--- src/rtl/pc_fetch_ctrl_pkg.sv ---
// Shared types and constants for the fetch sequencer.
// Optional misaligned-fetch check is enabled by defining PC_ALIGN_CHECK_EN.
package pc_fetch_ctrl_pkg;

   localparam int unsigned CPU_WIDTH  = 32;
   localparam int unsigned INST_WIDTH = 32;

   localparam logic [CPU_WIDTH-1:0] RESET_PC_DEFAULT = CPU_WIDTH'(0);
   localparam logic [CPU_WIDTH-1:0] PC_INCR          = CPU_WIDTH'(4);

   typedef enum logic [2:0] {
      ST_IDLE = 3'd0,
      ST_REQ  = 3'd1,
      ST_WAIT = 3'd2,
      ST_HOLD = 3'd3,
      ST_DROP = 3'd4
`ifdef PC_ALIGN_CHECK_EN
      ,
      ST_ERR  = 3'd5
`endif
   } fetch_state_e;

   // Instruction presented to decode, with the PC it was fetched from
   typedef struct packed {
      logic [CPU_WIDTH-1:0]  pc;
      logic [INST_WIDTH-1:0] data;
   } fetch_inst_t;

endpackage

--- src/rtl/pc_fetch_ctrl_if.sv ---
// Fetch-side bus: redirect inputs, imem request/response, decode handshake.
// master = fetch sequencer, slave = surrounding core / imem / decode.
interface pc_fetch_ctrl_if;
   import pc_fetch_ctrl_pkg::*;

   logic                  ena;
   logic [CPU_WIDTH-1:0]  curr_pc;
   logic                  trap_valid;
   logic [CPU_WIDTH-1:0]  trap_vec;
   logic                  br_taken;
   logic [CPU_WIDTH-1:0]  br_target;
   logic                  if_req_valid;
   logic                  if_req_ready;
   logic [CPU_WIDTH-1:0]  if_req_addr;
   logic                  if_rsp_valid;
   logic [INST_WIDTH-1:0] if_rsp_data;
   logic                  inst_valid;
   logic                  inst_ready;
   logic [INST_WIDTH-1:0] inst_data;
   logic [CPU_WIDTH-1:0]  inst_pc;
   logic                  fetch_misalign;

   modport master (
      output ena, curr_pc, if_req_valid, if_req_addr,
             inst_valid, inst_data, inst_pc, fetch_misalign,
      input  trap_valid, trap_vec, br_taken, br_target,
             if_req_ready, if_rsp_valid, if_rsp_data, inst_ready
   );

   modport slave (
      input  ena, curr_pc, if_req_valid, if_req_addr,
             inst_valid, inst_data, inst_pc, fetch_misalign,
      output trap_valid, trap_vec, br_taken, br_target,
             if_req_ready, if_rsp_valid, if_rsp_data, inst_ready
   );

endinterface

--- src/rtl/pc_fetch_ctrl_pc_next_sel.sv ---
// Next-PC priority mux: trap > branch/jump > sequential (+4) > hold.
module pc_fetch_ctrl_pc_next_sel
   import pc_fetch_ctrl_pkg::*;
(
   input  logic                 redir_en_i,
   input  logic                 trap_valid_i,
   input  logic [CPU_WIDTH-1:0] trap_vec_i,
   input  logic                 br_taken_i,
   input  logic [CPU_WIDTH-1:0] br_target_i,
   input  logic                 seq_adv_i,
   input  logic [CPU_WIDTH-1:0] curr_pc_i,
   output logic [CPU_WIDTH-1:0] next_pc_o,
   output logic                 redirect_o
);

   logic redirect;

   always_comb begin
      redirect  = redir_en_i & (trap_valid_i | br_taken_i);
      next_pc_o = curr_pc_i;
      if (redirect) begin
         next_pc_o = trap_valid_i ? trap_vec_i : br_target_i;
      end else if (seq_adv_i) begin
         next_pc_o = curr_pc_i + PC_INCR;
      end
      redirect_o = redirect;
   end

endmodule

--- src/rtl/pc_fetch_ctrl.sv ---
// Fetch sequencer: owns the PC, one outstanding imem fetch, drops stale responses.
// Define PC_ALIGN_CHECK_EN to trap misaligned fetch PCs into the ERR state.
module pc_fetch_ctrl
   import pc_fetch_ctrl_pkg::*;
#(
   parameter logic [CPU_WIDTH-1:0] RESET_PC = RESET_PC_DEFAULT
) (
   input logic              clk,
   input logic              rst_n,
   pc_fetch_ctrl_if.master  bus
);

   fetch_state_e         state_q, state_d;
   logic [CPU_WIDTH-1:0] pc_q, pc_d;
   logic                 ena_q;
   logic                 req_valid_q;
   logic                 inst_valid_q;
   fetch_inst_t          inst_q;
   logic                 redirect;
   logic                 seq_adv;

   assign seq_adv = (state_q == ST_HOLD) && bus.inst_ready;

   pc_fetch_ctrl_pc_next_sel u_next_sel (
      .redir_en_i   (state_q != ST_IDLE),
      .trap_valid_i (bus.trap_valid),
      .trap_vec_i   (bus.trap_vec),
      .br_taken_i   (bus.br_taken),
      .br_target_i  (bus.br_target),
      .seq_adv_i    (seq_adv),
      .curr_pc_i    (pc_q),
      .next_pc_o    (pc_d),
      .redirect_o   (redirect)
   );

   // Next state; a redirect always beats a same-cycle handshake
   always_comb begin
      state_d = state_q;
      case (state_q)
         ST_IDLE: state_d = ST_REQ;
         ST_REQ: begin
            if (bus.if_req_ready) state_d = redirect ? ST_DROP : ST_WAIT;
         end
         ST_WAIT: begin
            if (redirect)              state_d = bus.if_rsp_valid ? ST_REQ : ST_DROP;
            else if (bus.if_rsp_valid) state_d = ST_HOLD;
         end
         ST_HOLD: begin
            if (redirect || bus.inst_ready) state_d = ST_REQ;
         end
         // The stale response retires the outstanding fetch even if a redirect lands with it
         ST_DROP: begin
            if (bus.if_rsp_valid) state_d = ST_REQ;
         end
`ifdef PC_ALIGN_CHECK_EN
         ST_ERR: begin
            if (redirect) state_d = ST_REQ;
         end
`endif
         default: state_d = ST_IDLE;
      endcase
`ifdef PC_ALIGN_CHECK_EN
      // Checked on entry to REQ so a misaligned address is never put on the bus
      if ((state_d == ST_REQ) && (pc_d[1:0] != 2'b00)) state_d = ST_ERR;
`endif
   end

`ifdef PC_ALIGN_CHECK_EN
   logic misalign_q;
`endif

   always_ff @(posedge clk) begin
      if (!rst_n) begin
         state_q      <= ST_IDLE;
         pc_q         <= RESET_PC;
         ena_q        <= 1'b0;
         req_valid_q  <= 1'b0;
         inst_valid_q <= 1'b0;
         inst_q       <= '0;
`ifdef PC_ALIGN_CHECK_EN
         misalign_q   <= 1'b0;
`endif
      end else begin
         state_q      <= state_d;
         pc_q         <= pc_d;
         ena_q        <= 1'b1;
         req_valid_q  <= (state_d == ST_REQ);
         inst_valid_q <= (state_d == ST_HOLD);
         if ((state_q == ST_WAIT) && (state_d == ST_HOLD)) begin
            inst_q <= '{pc: pc_q, data: bus.if_rsp_data};
         end
`ifdef PC_ALIGN_CHECK_EN
         misalign_q <= (state_d == ST_ERR);
         if (state_d == ST_ERR) inst_q.pc <= pc_d;
`endif
      end
   end

   assign bus.ena          = ena_q;
   assign bus.curr_pc      = pc_q;
   assign bus.if_req_valid = req_valid_q;
   assign bus.if_req_addr  = pc_q;
   assign bus.inst_valid   = inst_valid_q;
   assign bus.inst_data    = inst_q.data;
   assign bus.inst_pc      = inst_q.pc;
`ifdef PC_ALIGN_CHECK_EN
   assign bus.fetch_misalign = misalign_q;
`else
   assign bus.fetch_misalign = 1'b0;
`endif

endmodule

--- src/flat_wrapper.sv ---
// flat-port wrapper written by rule: the top's interface ports become plain ports
module pc_fetch_ctrl_flat import pc_fetch_ctrl_pkg::*;
#(
   parameter logic [CPU_WIDTH-1:0] RESET_PC = RESET_PC_DEFAULT
)
  (clk, rst_n, bus_ena, bus_curr_pc, bus_if_req_valid, bus_if_req_addr, bus_inst_valid, bus_inst_data, bus_inst_pc, bus_fetch_misalign, bus_trap_valid, bus_trap_vec, bus_br_taken, bus_br_target, bus_if_req_ready, bus_if_rsp_valid, bus_if_rsp_data, bus_inst_ready);
  pc_fetch_ctrl_if bus_i ();
  input logic clk;
  input logic rst_n;
  output wire logic [$bits(bus_i.ena)-1:0] bus_ena;
  output wire logic [$bits(bus_i.curr_pc)-1:0] bus_curr_pc;
  output wire logic [$bits(bus_i.if_req_valid)-1:0] bus_if_req_valid;
  output wire logic [$bits(bus_i.if_req_addr)-1:0] bus_if_req_addr;
  output wire logic [$bits(bus_i.inst_valid)-1:0] bus_inst_valid;
  output wire logic [$bits(bus_i.inst_data)-1:0] bus_inst_data;
  output wire logic [$bits(bus_i.inst_pc)-1:0] bus_inst_pc;
  output wire logic [$bits(bus_i.fetch_misalign)-1:0] bus_fetch_misalign;
  input wire logic [$bits(bus_i.trap_valid)-1:0] bus_trap_valid;
  input wire logic [$bits(bus_i.trap_vec)-1:0] bus_trap_vec;
  input wire logic [$bits(bus_i.br_taken)-1:0] bus_br_taken;
  input wire logic [$bits(bus_i.br_target)-1:0] bus_br_target;
  input wire logic [$bits(bus_i.if_req_ready)-1:0] bus_if_req_ready;
  input wire logic [$bits(bus_i.if_rsp_valid)-1:0] bus_if_rsp_valid;
  input wire logic [$bits(bus_i.if_rsp_data)-1:0] bus_if_rsp_data;
  input wire logic [$bits(bus_i.inst_ready)-1:0] bus_inst_ready;
  assign bus_ena = bus_i.ena;
  assign bus_curr_pc = bus_i.curr_pc;
  assign bus_if_req_valid = bus_i.if_req_valid;
  assign bus_if_req_addr = bus_i.if_req_addr;
  assign bus_inst_valid = bus_i.inst_valid;
  assign bus_inst_data = bus_i.inst_data;
  assign bus_inst_pc = bus_i.inst_pc;
  assign bus_fetch_misalign = bus_i.fetch_misalign;
  assign bus_i.trap_valid = bus_trap_valid;
  assign bus_i.trap_vec = bus_trap_vec;
  assign bus_i.br_taken = bus_br_taken;
  assign bus_i.br_target = bus_br_target;
  assign bus_i.if_req_ready = bus_if_req_ready;
  assign bus_i.if_rsp_valid = bus_if_rsp_valid;
  assign bus_i.if_rsp_data = bus_if_rsp_data;
  assign bus_i.inst_ready = bus_inst_ready;
  pc_fetch_ctrl #(.RESET_PC(RESET_PC)) u_core (.clk(clk), .rst_n(rst_n), .bus(bus_i));
endmodule
--- config.mk ---
export PLATFORM = asap7
export DESIGN_NAME = pc_fetch_ctrl_flat
export DESIGN_NICKNAME = d
export VERILOG_FILES = /design/src/rtl/pc_fetch_ctrl_pkg.sv /design/src/rtl/pc_fetch_ctrl_if.sv /design/src/rtl/pc_fetch_ctrl_pc_next_sel.sv /design/src/rtl/pc_fetch_ctrl.sv /design/src/flat_wrapper.sv
export SDC_FILE = /design/constraint.sdc
export NUM_CORES = 1
export LEC_CHECK = 0
export BUFFER_PORTS_ARGS = -buffer_cell BUFx2_ASAP7_75t_R
export CAP_MARGIN = 20
export CORE_AREA = 0.8 0.8 9.8 18.9
export CORNER = TC
export CTS_CLUSTER_DIAMETER = 5
export CTS_CLUSTER_SIZE = 24
export DETAILED_ROUTE_END_ITERATION = 8
export DIE_AREA = 0 0 10.6 19.7
export GPL_TIMING_DRIVEN = 0
export PLACE_DENSITY = 0.9
export SYNTH_ARGS = -nofsm -noshare
export SYNTH_HDL_FRONTEND = slang
export SYNTH_SLANG_ARGS = --single-unit
--- constraint.sdc ---
# times in ps, capacitances in fF
create_clock -name clk -period 394 [get_ports clk]
set_clock_uncertainty 20 [all_clocks]
set_input_delay 78.8 -clock clk [delete_from_list [all_inputs] [get_ports clk]]
set_output_delay 78.8 -clock clk [all_outputs]
set_load 1 [all_outputs]
# Word level (Yosys, flattened, before mapping)
# Index checks and enable logic that the tools add are counted.
# word_totals
in_bits	103
regBits	102
out_inout_bits	132
wordCells	34
# classes
n_reduce_logical	6
eq_ne	6
n_mux	12
add_sub_neg	1
bitwise	2
# ops
op	count
32-bit 2-to-1 mux	3
32-bit by 3-bit adder with 32-bit output, second input constant	1
3-bit 2-to-1 mux	7
3-bit case mux with 5 select lines	1
3-bit by 2-bit == test with 1-bit output, second input constant	3
3-bit by 1-bit == test with 1-bit output, second input constant	2
3-bit == test, second input constant	1
3-bit zero test	1
3-bit nonzero test	1
1-bit logical AND	2
2-bit nonzero test	1
1-bit AND	1
1-bit logical OR	1
1-bit 2-to-1 mux	1
1-bit OR	1

# Logic depth before layout (Yosys ltp)
# Gate-level depths: netlist of run 1.
# logic_depth
word_depth	7
mapped_depth	7
depth_no_buf	5

# Modules after synthesis
# Synthesis of run 1 repeated with hierarchy kept, for this count alone.
# hier_totals
cells_unflattened	697
hier_area_um2	82.771
# by_module_without_submodules
module	area_each_um2	instances	seq_area_each_um2	cells_per_inst
pc_fetch_ctrl	57.168	1	29.743	446
pc_fetch_ctrl_pc_next_sel	25.602	1	0.000	251

# Least setup slack after synthesis of run 1
# Ideal clock, no wire load.
# synth_timing
path_type	register to register
start	reg u_core.pc_q[3], in the netlist u_core.bus.curr_pc[3]
end	reg u_core.pc_q[14], in the netlist u_core.bus.curr_pc[14]
stages_incl_launch_ff	7
slack_ps	63.6
arrival_time_ps	292.4
required_ps	356.1
period_less_slack_ps	330.4
path_cell_list	DFFHQNx1 -> OR5x1 -> BUFx3 -> OR5x1 -> OR5x1 -> XNOR2x1 -> OA21x2
# synth_via
elab_chain_cells	3
# synth_lines
item	line	text
from (decl)	pc_fetch_ctrl.sv:14	logic [CPU_WIDTH-1:0] pc_q, pc_d;
from (signal assigned)	pc_fetch_ctrl.sv:85	pc_q <= pc_d;
32-bit by 3-bit adder with 32-bit output	pc_fetch_ctrl_pc_next_sel.sv:24	next_pc_o = curr_pc_i + PC_INCR;
32-bit 2-to-1 mux	pc_fetch_ctrl_pc_next_sel.sv:23	end else if (seq_adv_i) begin
32-bit 2-to-1 mux	pc_fetch_ctrl_pc_next_sel.sv:21	if (redirect) begin
# No other way between the ends. The select of a mux whose other input is x is not followed.
# A chain may end at the register's enable or synchronous reset.

# Worst setup path in the final report of run 1
# Ends and elaborated chain as after synthesis.

==> results.md, run 1 <==
- H-tree depth: 3
- Clock Latency Late Sink: roughly 70 ps
- Syn nets: 789
- Synth Area per Inst: about 0.12 sq um
- Xor/xnor share of the synthesized area: 0.0223
- Final Cell Area: 104 sq um
- Vert. Die Dim: between 15 and 20 microns
- Core ar.: 162 sq um
- Share of cells above drive strength 1: 0.572
- Die W: ~11 microns
- Top_reg_cell synth: DFFHQNx1
- Post-DP HPWL: 1.70 mm
- Worst Tran Pin Value: 67.5 ps
- Largest net degree at the start of global routing: 18
- Synth warn: 1
- Most frequent cells in the layout: BUFx2 (312), INVx1 (117), DFFHQNx1 (102)
- Die ar.: 209 sq um
- Kind of cell adding the most delay to the critical path: simple AND/OR/NAND/NOR gates
- Critical path, cell by cell: OR5x1, BUFx3, OR5x1, OR5x1, XNOR2x1, OA21x2
- DR iter-0 viols: 130
- Ys async rst share: 0
- Status: finished, final reports clean
- FP Rows: 67
- Worst Min Path Start: rst_n
- Setup ws final: approximately 36 ps
- Crit. End Element: register
- Max-slew violation count: 0
- Crit path launch: u_core.bus.curr_pc[3]$_SDFFE_PN0P_
- CTS Sinks: 102
- Post-synthesis adder-cell area fraction: 0
- Drt wl/cell: roughly 1.9 microns
- Max Root-Sink Buffers: 2
- GRT overflow: 0
- Setup TNS: 0 ps
- Starting Density: 0.496
- Peak supply drop: 3.02 mV
- Commonest non-fill, non-tap cell in the layout: BUFx2
- Slew Limit Headroom: 0.789
- Hold Vio Cnt, Final: 0
- DRT Wirelength: 2.05 mm
- Main combinational cell family by area after synthesis: compound AO/OA/AOI/OAI gates
- Synth Register Bits: a little over 100
- Power per Cell Area: 6980 nW/um^2
- Nets: 1034
- Critical-path top delay cell: DFFHQNx1
- Clock transition at path regs: 31 ps
- Vias: a little over 7000
- HP Class: input port to register
- Fin Hold WS: between 10 and 15 ps
- Critical path's largest stage delay: 79 ps
- CP Launch Type: register
- Pre-antenna DRT Iters: 4
- RSZ-0062 raised after global routing: false
- Global Route Usage Sum: 0.117
- Critical path class: register to register
- Crit path DAT: about 400 ps
- DP Worst Slack: 42.4 ps
- Final worst path period share: 0.909
- First-pass GRT wire length: ~3.2 mm
- Min Tclk post-route: 358 ps
- Clk root buf: BUFx4
- CTS tree: built
- Syn Inst Count: 686
- Buf/Inv on CP: 1
- N_diodes: 0
- Placed cell areas: 101 sq um
- Vias in the first global route: approximately 6800
- Seq/Total Area, Yosys: 0.370
- Drt via density: approximately 6.6
- Layout Area Growth over Synthesis: 29.8%
- PortBufs: 233
- CTS buffer count: 9
- Max Cap Viol: 0
- Fmax: 2790 MHz
- Worst endpoint required time: 442 ps
- Crit path max fanout: 7
- Distinct cells, synth: 30
- RePlAce Congestion: slightly below 0.6
- DRC: 0
- Compound-Gate Fraction of Synth Area: 0.243
- Area of the mapped netlist: 80.4 sq um
- # IOs: 235
- FF-to-FF Start: u_core.bus.curr_pc[3]$_SDFFE_PN0P_
- Final setup fails: 0
- Simple-gate area share of the yosys netlist: 0.230
- Most frequent CP cell: OR5x1
- Lkg Pwr: 0.103 uW
- Routed Antenna Nets: 0
[cell type report]
cell class / instances / area, sq um
Tap cell: 134 / 3.91
Sequential cell: 102 / 29.7
Clock inverter: 2 / 0.452
Inverter: 117 / 5.12
Buffer: 78 / 5.70
Timing Repair Buffer: 234 / 17.1
Fill cell: 828 / 57.8
Clock buffer: 14 / 2.51
Multi-Input combinational cell: 388 / 39.8
Tie cell: 1 / 0.0437
[worst register-to-register path, stage delays in order, from the launching register on]
cell and delay (ps):
DFFHQNx1 79, OR5x1 50, BUFx3 27, OR5x1 73, OR5x1 61, XNOR2x1 24, OA21x2 24
[power by group]
part | switching, uW | internal [uW] | total [uW] | leakage [uW]
Clock | 111 | 134 | 245 | 0.00390
Combinational | 65.3 | 80.9 | 146 | 0.0769
Sequential | 17.0 | 320 | 337 | 0.0226
[per-layer routing]
layer	GRT usage	wire (microns)	up-vias
M7	0	0	-
M5	0.0334	93	2
M2	0.245	672	3577
M1	-	-	2740
M3	0.246	1000	603
M4	0.0475	282	119
M6	0	0	0
[worst paths after layout]
check | endpoint | slack [ps] | depth (start not counted)
setup / recovery | u_core.bus.curr_pc[14]$_SDFFE_PN0P_ | 36 | 6
hold / removal | u_core.bus.ena$_DFF_P_ | 11 | 2
setup reg to reg | u_core.bus.curr_pc[14]$_SDFFE_PN0P_ | 36 | 6
hold reg to reg | u_core.bus.inst_data[14]$_SDFFE_PN0P_ | 55 | 2
[per-stage QoR]
stage                     cells  power, uW  utilization
final                      1070        728        0.643
after global routing       1070        742        0.643
after CTS                  1070        727        0.643
after detailed placement   1053        497        0.625
after global placement     1053        494        0.625
after floorplan             686        441            -
[logic make-up (layout without fill, tap and decap cells)]
kind of cell    count (synthesis)  after routing
other cells                     1              1
xor+xnor                       11             11
buf+inv                       195            445
compound gates                177            177
simple gates                  200            200
flops                         102            102
[flip-flops by register name (all words and copies together), names as in the netlist]
register,cells
u_core.bus.curr_pc,32
u_core.bus.inst_data,32
u_core.bus.inst_pc,32
u_core.state_q,3
u_core.bus.ena,1
u_core.bus.if_req_valid,1
u_core.bus.inst_valid,1
[what timing repair did]
item,4_1_cts,5_1_grt
hold buffers,1,0
setup buffers,0,0
hold endpoints to repair,1,0
resized for setup,0,0
[synthesized netlist by cell type, types with 6 or more instances]
| cell | instances | area [sq um] |
|---|---|---|
| OR5x1 | 8 | 0.933 |
| AND4x1 | 7 | 0.714 |
| DFFHQNx1 | 102 | 29.7 |
| XNOR2x2 | 9 | 1.44 |
| AO21x1 | 42 | 3.67 |
| NAND2x1 | 43 | 3.76 |
| NOR2x1 | 6 | 0.525 |
| INVx1 | 117 | 5.12 |
| OA21x2 | 24 | 2.45 |
| AND2x2 | 38 | 3.32 |
| OAI21x1 | 12 | 1.40 |
| OA211x2 | 87 | 10.1 |
| OR4x1 | 20 | 2.04 |
| OR2x2 | 46 | 4.02 |
| BUFx2 | 77 | 5.61 |
| AND3x1 | 7 | 0.612 |
| OR3x1 | 19 | 1.66 |
(Power assumes the default switching activity.)
==> run 2: changes to the inputs <==
CELL_PAD_IN_SITES_DETAIL_PLACEMENT = 0   (was not set)
CELL_PAD_IN_SITES_GLOBAL_PLACEMENT = 1   (was not set)
CORE_AREA = 0.8 0.8 11.2 21.7   (was 0.8 0.8 9.8 18.9)
DIE_AREA = 0 0 12 22.5   (was 0 0 10.6 19.7)
==> run 2 against run 1 <==
Against the previous run: worst hold slack better by 0.57 ps; routed wire length is 5.9% higher; clock power fell by 2%; largest power group unchanged.
==> results.md, run 2 (synthesis results as in run 1) <==
- Clock transition at path regs: 31 ps (about the same)
- Setup ws final: 34.3 ps (-1.50 ps)
- Drt wl/cell: 1.99 microns (+3.9%)
- CTS resizes: 0 (unchanged)
- Clock Latency Late Sink: 67 ps (about the same)
- Starting Density: 0.373 (-0.123)
- Crit path max fanout: 10 (+3)
- Crit path DAT: 394 ps (-12 ps)
- Die W: 12 microns (+13%)
- DP Worst Slack: 34.9 ps (-7.50 ps)
- Max-slew violation count: 0 (unchanged)
- Peak supply drop: 3.59 mV (+19%)
- RSZ-0062 raised after global routing: false
- Total power: 722 uW (-0.81%)
- Critical path class: register to register
- Die ar.: 270 sq um (+29%)
- H-tree depth: 3 (unchanged)
- Status: finished, final reports clean
- Setup TNS: 0 ps (unchanged)
- Pre-antenna DRT Iters: 4 (unchanged)
- Core ar.: 216 sq um (+33%)
- Worst Tran Pin Value: 72.9 ps (+5.38 ps)
- CTS Sinks: 102 (unchanged)
- Critical-path top delay cell: DFFHQNx1
- Vert. Die Dim: 22.5 microns (+14%)
- CTS buffer count: 9 (unchanged)
- Power per Cell Area: 6910 nW/um^2 (-1.1%)
- CTS tree: built
- Share of cells above drive strength 1: 0.572 (unchanged)
- Routed Antenna Nets: 0 (unchanged)
- Most frequent cells in the layout: BUFx2 (313), INVx1 (117), DFFHQNx1 (102)
- # IOs: 235 (unchanged)
- Critical path's largest stage delay: 76 ps (-3 ps)
- Global Route Usage Sum: 0.0962 (-0.0212)
- Sw Share: 0.259 (-0.00622)
- Final worst path period share: 0.913 (+0.00381)
- Commonest non-fill, non-tap cell in the layout: BUFx2
- Worst endpoint required time: 428 ps (-14 ps)
- FP Rows: 77 (+15%)
- GRT overflow: 0 (unchanged)
- Most frequent CP cell: BUFx2
- Psw: 187 uW (-3.1%)
- Max Cap Viol: 0 (unchanged)
- Drt via density: 6.31 (-4.1%)
- Clock share of power: 0.330 (-0.006)
- Final setup fails: 0 (unchanged)
- Largest net degree at the start of global routing: 17 (-1)
- Lkg Pwr: 0.103 uW (-0.10%)
- Nets: 1034 (unchanged)
- Internal cell power: 535 uW (about the same)
- DR iter-0 viols: 127 (-2.3%)
- Slew Limit Headroom: 0.772 (-0.0168)
- Layout Area Growth over Synthesis: 30.1%
- Max Root-Sink Buffers: 2 (unchanged)
- First-pass GRT wire length: 3.38 mm (+6.5%)
- PortBufs: 233 (unchanged)
- Fmax: 2780 MHz (-0.42%)
- Crit. End Element: register
- N_diodes: 0 (unchanged)
- Final Cell Area: 105 sq um (+0.29%)
- Vias: 6880 (-2.3%)
- DRC: 0 (unchanged)
- CP Launch Type: register
- Hold Vio Cnt, Final: 0 (unchanged)
- Vias in the first global route: 6538 (-3.2%)
- Clk root buf: BUFx4
- DRT Wirelength: 2.17 mm (+5.9%)
- RePlAce Congestion: 0.610 (+5.6%)
- Min Tclk post-route: 360 ps (+1.50 ps)
- Post-DP HPWL: 1.78 mm (+4.4%)
- Core Util, Final: 0.485 (-0.158)
- Register share of total power: 0.467 (+0.004)
- Placed cell areas: 102 sq um (+0.58%)
- Critical path, cell by cell: INVx1, OR4x1, AOI211x1, BUFx2, BUFx2, OA211x2
- HP Class: input port to register
- Logic pwr share: 0.203 (+0.002)
run 2: layout make-up:
cell class | instances | area, sq um
Clock buffer | 15 | 2.58
Buffer | 78 | 5.70
Timing Repair Buffer | 234 | 17.1
Sequential cell | 102 | 29.7
Inverter | 117 | 5.12
Clock inverter | 1 | 0.102
Fill cell | 1164 | 111
Tap cell | 154 | 4.49
Tie cell | 1 | 0.0437
Multi-Input combinational cell | 388 | 39.8
run 2: worst max-delay path, delay by kind of cell, from the launching register on:
family	cells	cell delay [ps]
buffers and inverters	3	128
DFF	1	76
AOI/OAI and AO/OA	2	68
and+or+nand+nor	1	50
run 2: final timing paths:
check	start	endpoint	slack (ps)	cells after the start
hold / removal	rst_n	u_core.bus.ena$_DFF_P_	12	2
setup / recovery	u_core.state_q[2]$_SDFF_PN0_	u_core.bus.inst_data[27]$_SDFFE_PN0P_	34	6
setup reg to reg	u_core.state_q[2]$_SDFF_PN0_	u_core.bus.inst_data[27]$_SDFFE_PN0P_	34	6
hold reg to reg	u_core.bus.inst_data[15]$_SDFFE_PN0P_	u_core.bus.inst_data[15]$_SDFFE_PN0P_	55	2
run 2: through the flow:
step                      hold WS [ps]  std cells
after floorplan                   48.2        686
after global placement            55.5       1073
after detailed placement          55.4       1073
after CTS                         9.17       1090
after global routing              6.43       1090
final                             11.9       1090
run 2: per-layer routing:
metal	GRT usage	vias to the layer above	wire length [microns]
M2	0.222	3569	868
M5	0.0295	0	89
M7	0	-	0
M6	0	0	0
M1	-	2740	-
M3	0.183	477	976
M4	0.0382	94	237
run 2: power groups by stage:
stage | Combinational [uW] | Clock, uW | Sequential (uW)
after global placement | 146 | 0 | 351
after floorplan | 93.5 | 0 | 347
after CTS | 147 | 241 | 337
after global routing | 154 | 250 | 338
final | 146 | 239 | 337
after detailed placement | 147 | 0 | 351
run 2: repair_timing:
item / in CTS / in global routing
setup buffers: 0 / 0
hold buffers: 1 / 0
endpoints found under the hold margin: 1 / 0
setup endpoints to repair: 0 / 0
==> run 3: changes to the inputs <==
CTS_BUF_LIST = BUFx16f_ASAP7_75t_R   (was not set)
==> run 3 against run 2 <==
Against the previous run: critical path depth unchanged; register-to-register slack better by 2 ps; sequential share of layout area down 0.36 points; clock-buffer cell count down 3; core utilization up 0.62 points; largest cell class unchanged.
==> results.md, run 3 (synthesis results as in run 1) <==
- H-tree depth: 3 (unchanged)
- Peak supply drop: 5.23 mV (+46%)
- Crit path DAT: 381 ps (-13 ps)
- GR peak layer: M2
- HP Class: input port to register
- GRT overflow: 0 (unchanged)
- Starting Density: 0.373 (unchanged)
- Clock share of power: 0.407 (+0.077)
- Final setup fails: 0 (unchanged)
- Worst endpoint required time: 417 ps (-11 ps)
- FP Rows: 77 (unchanged)
- Crit path max fanout: 7 (-3)
- FF-to-FF Start: u_core.bus.curr_pc[2]$_SDFFE_PN0P_
- Worst Hold Depth: 1 (-1)
- Min Tclk post-route: 358 ps (-1.90 ps)
- Vias: 6908 (+0.41%)
- DRT Wirelength: 2.18 mm (+0.51%)
- Die ar.: 270 sq um (unchanged)
- Finished Layout Cells: 1089 (-0.092%)
- Hold Vio Cnt, Final: 0 (unchanged)
- Inst Count DP: 1073 (unchanged)
- R2R Setup Slk: 36 ps (+2 ps)
- Drt via density: 6.34 (+0.50%)
- Logic pwr share: 0.178 (-0.025)
- Routed Antenna Nets: 0 (unchanged)
- Global Route Usage Sum: 0.0967 (+0.000478)
- Status: finished, final reports clean
- CTS Hold Buffers Added: 0 (-1)
- Share of cells above drive strength 1: 0.569 (-0.00260)
- Critical path class: register to register
- Crit. End Element: register
- Most frequent cells in the layout: BUFx2 (310), INVx1 (119), DFFHQNx1 (102)
- # IOs: 235 (unchanged)
- Max-slew violation count: 0 (unchanged)
- CP Launch Type: register
- Vert. Die Dim: 22.5 microns (unchanged)
- Hold path endpoint: u_core.bus.ena$_DFF_P_
- Nets: 1033 (-0.097%)
- Internal cell power: 618 uW (+15%)
- CTS tree: built
- Vias in the first global route: 6584 (+0.70%)
- Clock Latency Late Sink: 49 ps (-17 ps)
- Final worst path period share: 0.908 (-0.00483)
- Grt M2 use: 0.221 (-0.000995)
- Setup TNS: 0 ps (unchanged)
- Worst Tran Pin Value: 71.7 ps (-1.20 ps)
- Die W: 12 microns (unchanged)
- Pre-antenna DRT Iters: 4 (unchanged)
- M3 Track Usage GR: 0.186 (+0.00330)
- CTS buffer count: 9 (unchanged)
- Core ar.: 216 sq um (unchanged)
- M4 Use GR: 0.0387 (+0.000436)
- Fmax: 2800 MHz (+0.53%)
- Max Cap Viol: 0 (unchanged)
- Sw Share: 0.251 (-0.00803)
- Worst Min Path Start: rst_n
- CTS resizes: 0 (unchanged)
- RSZ-0062 raised after global routing: false
- RR Endpoint: u_core.bus.curr_pc[14]$_SDFFE_PN0P_
- Post-DP HPWL: 1.78 mm (unchanged)
- Largest net degree at the start of global routing: 17 (unchanged)
- DR iter-0 viols: 134 (+5.5%)
- RePlAce Congestion: 0.610 (unchanged)
- Layout Area Growth over Synthesis: 31.8%
- N_diodes: 0 (unchanged)
- Setup ws final: 36.2 ps (+1.90 ps)
- Lkg Pwr: 0.106 uW (+2.4%)
- CTS Sinks: 102 (unchanged)
- Clk root buf: BUFx16f
- Power per Cell Area: 7780 nW/um^2 (+13%)
- Psw: 207 uW (+11%)
- Placed cell areas: 102 sq um (unchanged)
- Setup Buffers After CTS: 0 (unchanged)
- Core Util, Final: 0.492 (+0.00622)
- Drt wl/cell: 2.00 microns (+0.60%)
- Clock transition at path regs: 14 ps (-18 ps)
- Max Root-Sink Buffers: 2 (unchanged)
- DRC: 0 (unchanged)
- DP Worst Slack: 34.9 ps (unchanged)
- Final Cell Area: 106 sq um (+1.3%)
- First-pass GRT wire length: 3.40 mm (+0.56%)
- Commonest non-fill, non-tap cell in the layout: BUFx2
- PortBufs: 233 (unchanged)
- R2r worst-path depth: 6 (unchanged)
- Register share of total power: 0.415 (-0.052)
- Slew Limit Headroom: 0.776 (+0.00374)
## run 3: cell types whose count changed in the layout (fill, tap and decap cells not counted), sizes merged
cell / previous run / this run
BUF: 327 / 323
INV: 118 / 121
## run 3: final cells by class
class	count	area [sq um]
inverter	117	5.12
fill	1160	110
tie	1	0.0437
buffer	78	5.70
clock inverter	4	0.248
clock buffer	12	3.85
timing repair buffer	233	17.0
tap	154	4.49
sequential	102	29.7
multi-input combinational	388	39.8
## run 3: worst max path at each step
stage,slack (ps),end,depth (start not counted),start
2_1_floorplan,64,u_core.bus.curr_pc[14]$_SDFFE_PN0P_,6,u_core.bus.curr_pc[3]$_SDFFE_PN0P_
3_3_place_gp,39,u_core.bus.inst_data[30]$_SDFFE_PN0P_,7,bus_trap_valid
3_5_place_dp,35,u_core.bus.inst_data[27]$_SDFFE_PN0P_,7,bus_trap_valid
4_1_cts,39,u_core.bus.inst_data[27]$_SDFFE_PN0P_,6,u_core.state_q[2]$_SDFF_PN0_
5_1_grt,25,u_core.bus.inst_pc[0]$_SDFFE_PN0P_,6,u_core.state_q[2]$_SDFF_PN0_
6_report,36,u_core.bus.curr_pc[14]$_SDFFE_PN0P_,6,u_core.bus.curr_pc[2]$_SDFFE_PN0P_
## run 3: through the flow
stage	hold WS, ps	power (uW)
2_1_floorplan	48.2	441
3_3_place_gp	55.5	496
3_5_place_dp	55.4	497
4_1_cts	15.8	827
5_1_grt	16.3	844
6_report	16.6	825
## run 3: power groups by stage
stage	Clock (uW)	Combinational, uW	Sequential (uW)
global placement	0	146	351
CTS	337	147	343
detailed placement	0	147	351
finish	336	147	343
floorplan	0	93.5	347
global route	347	154	343
## run 3: routing by layer
metal | vias to the layer above | wire, microns
M1 | 2738 | -
M2 | 3599 | 863
M5 | 0 | 86
M7 | - | 0
M3 | 477 | 995
M6 | 0 | 0
M4 | 94 | 236
## run 3: critical path, stage by stage (launching register included)
cell and delay (ps):
DFFHQNx1 74, OR5x1 49, BUFx3 27, OR5x1 72
OR5x1 59, XNOR2x1 23, OA21x2 24
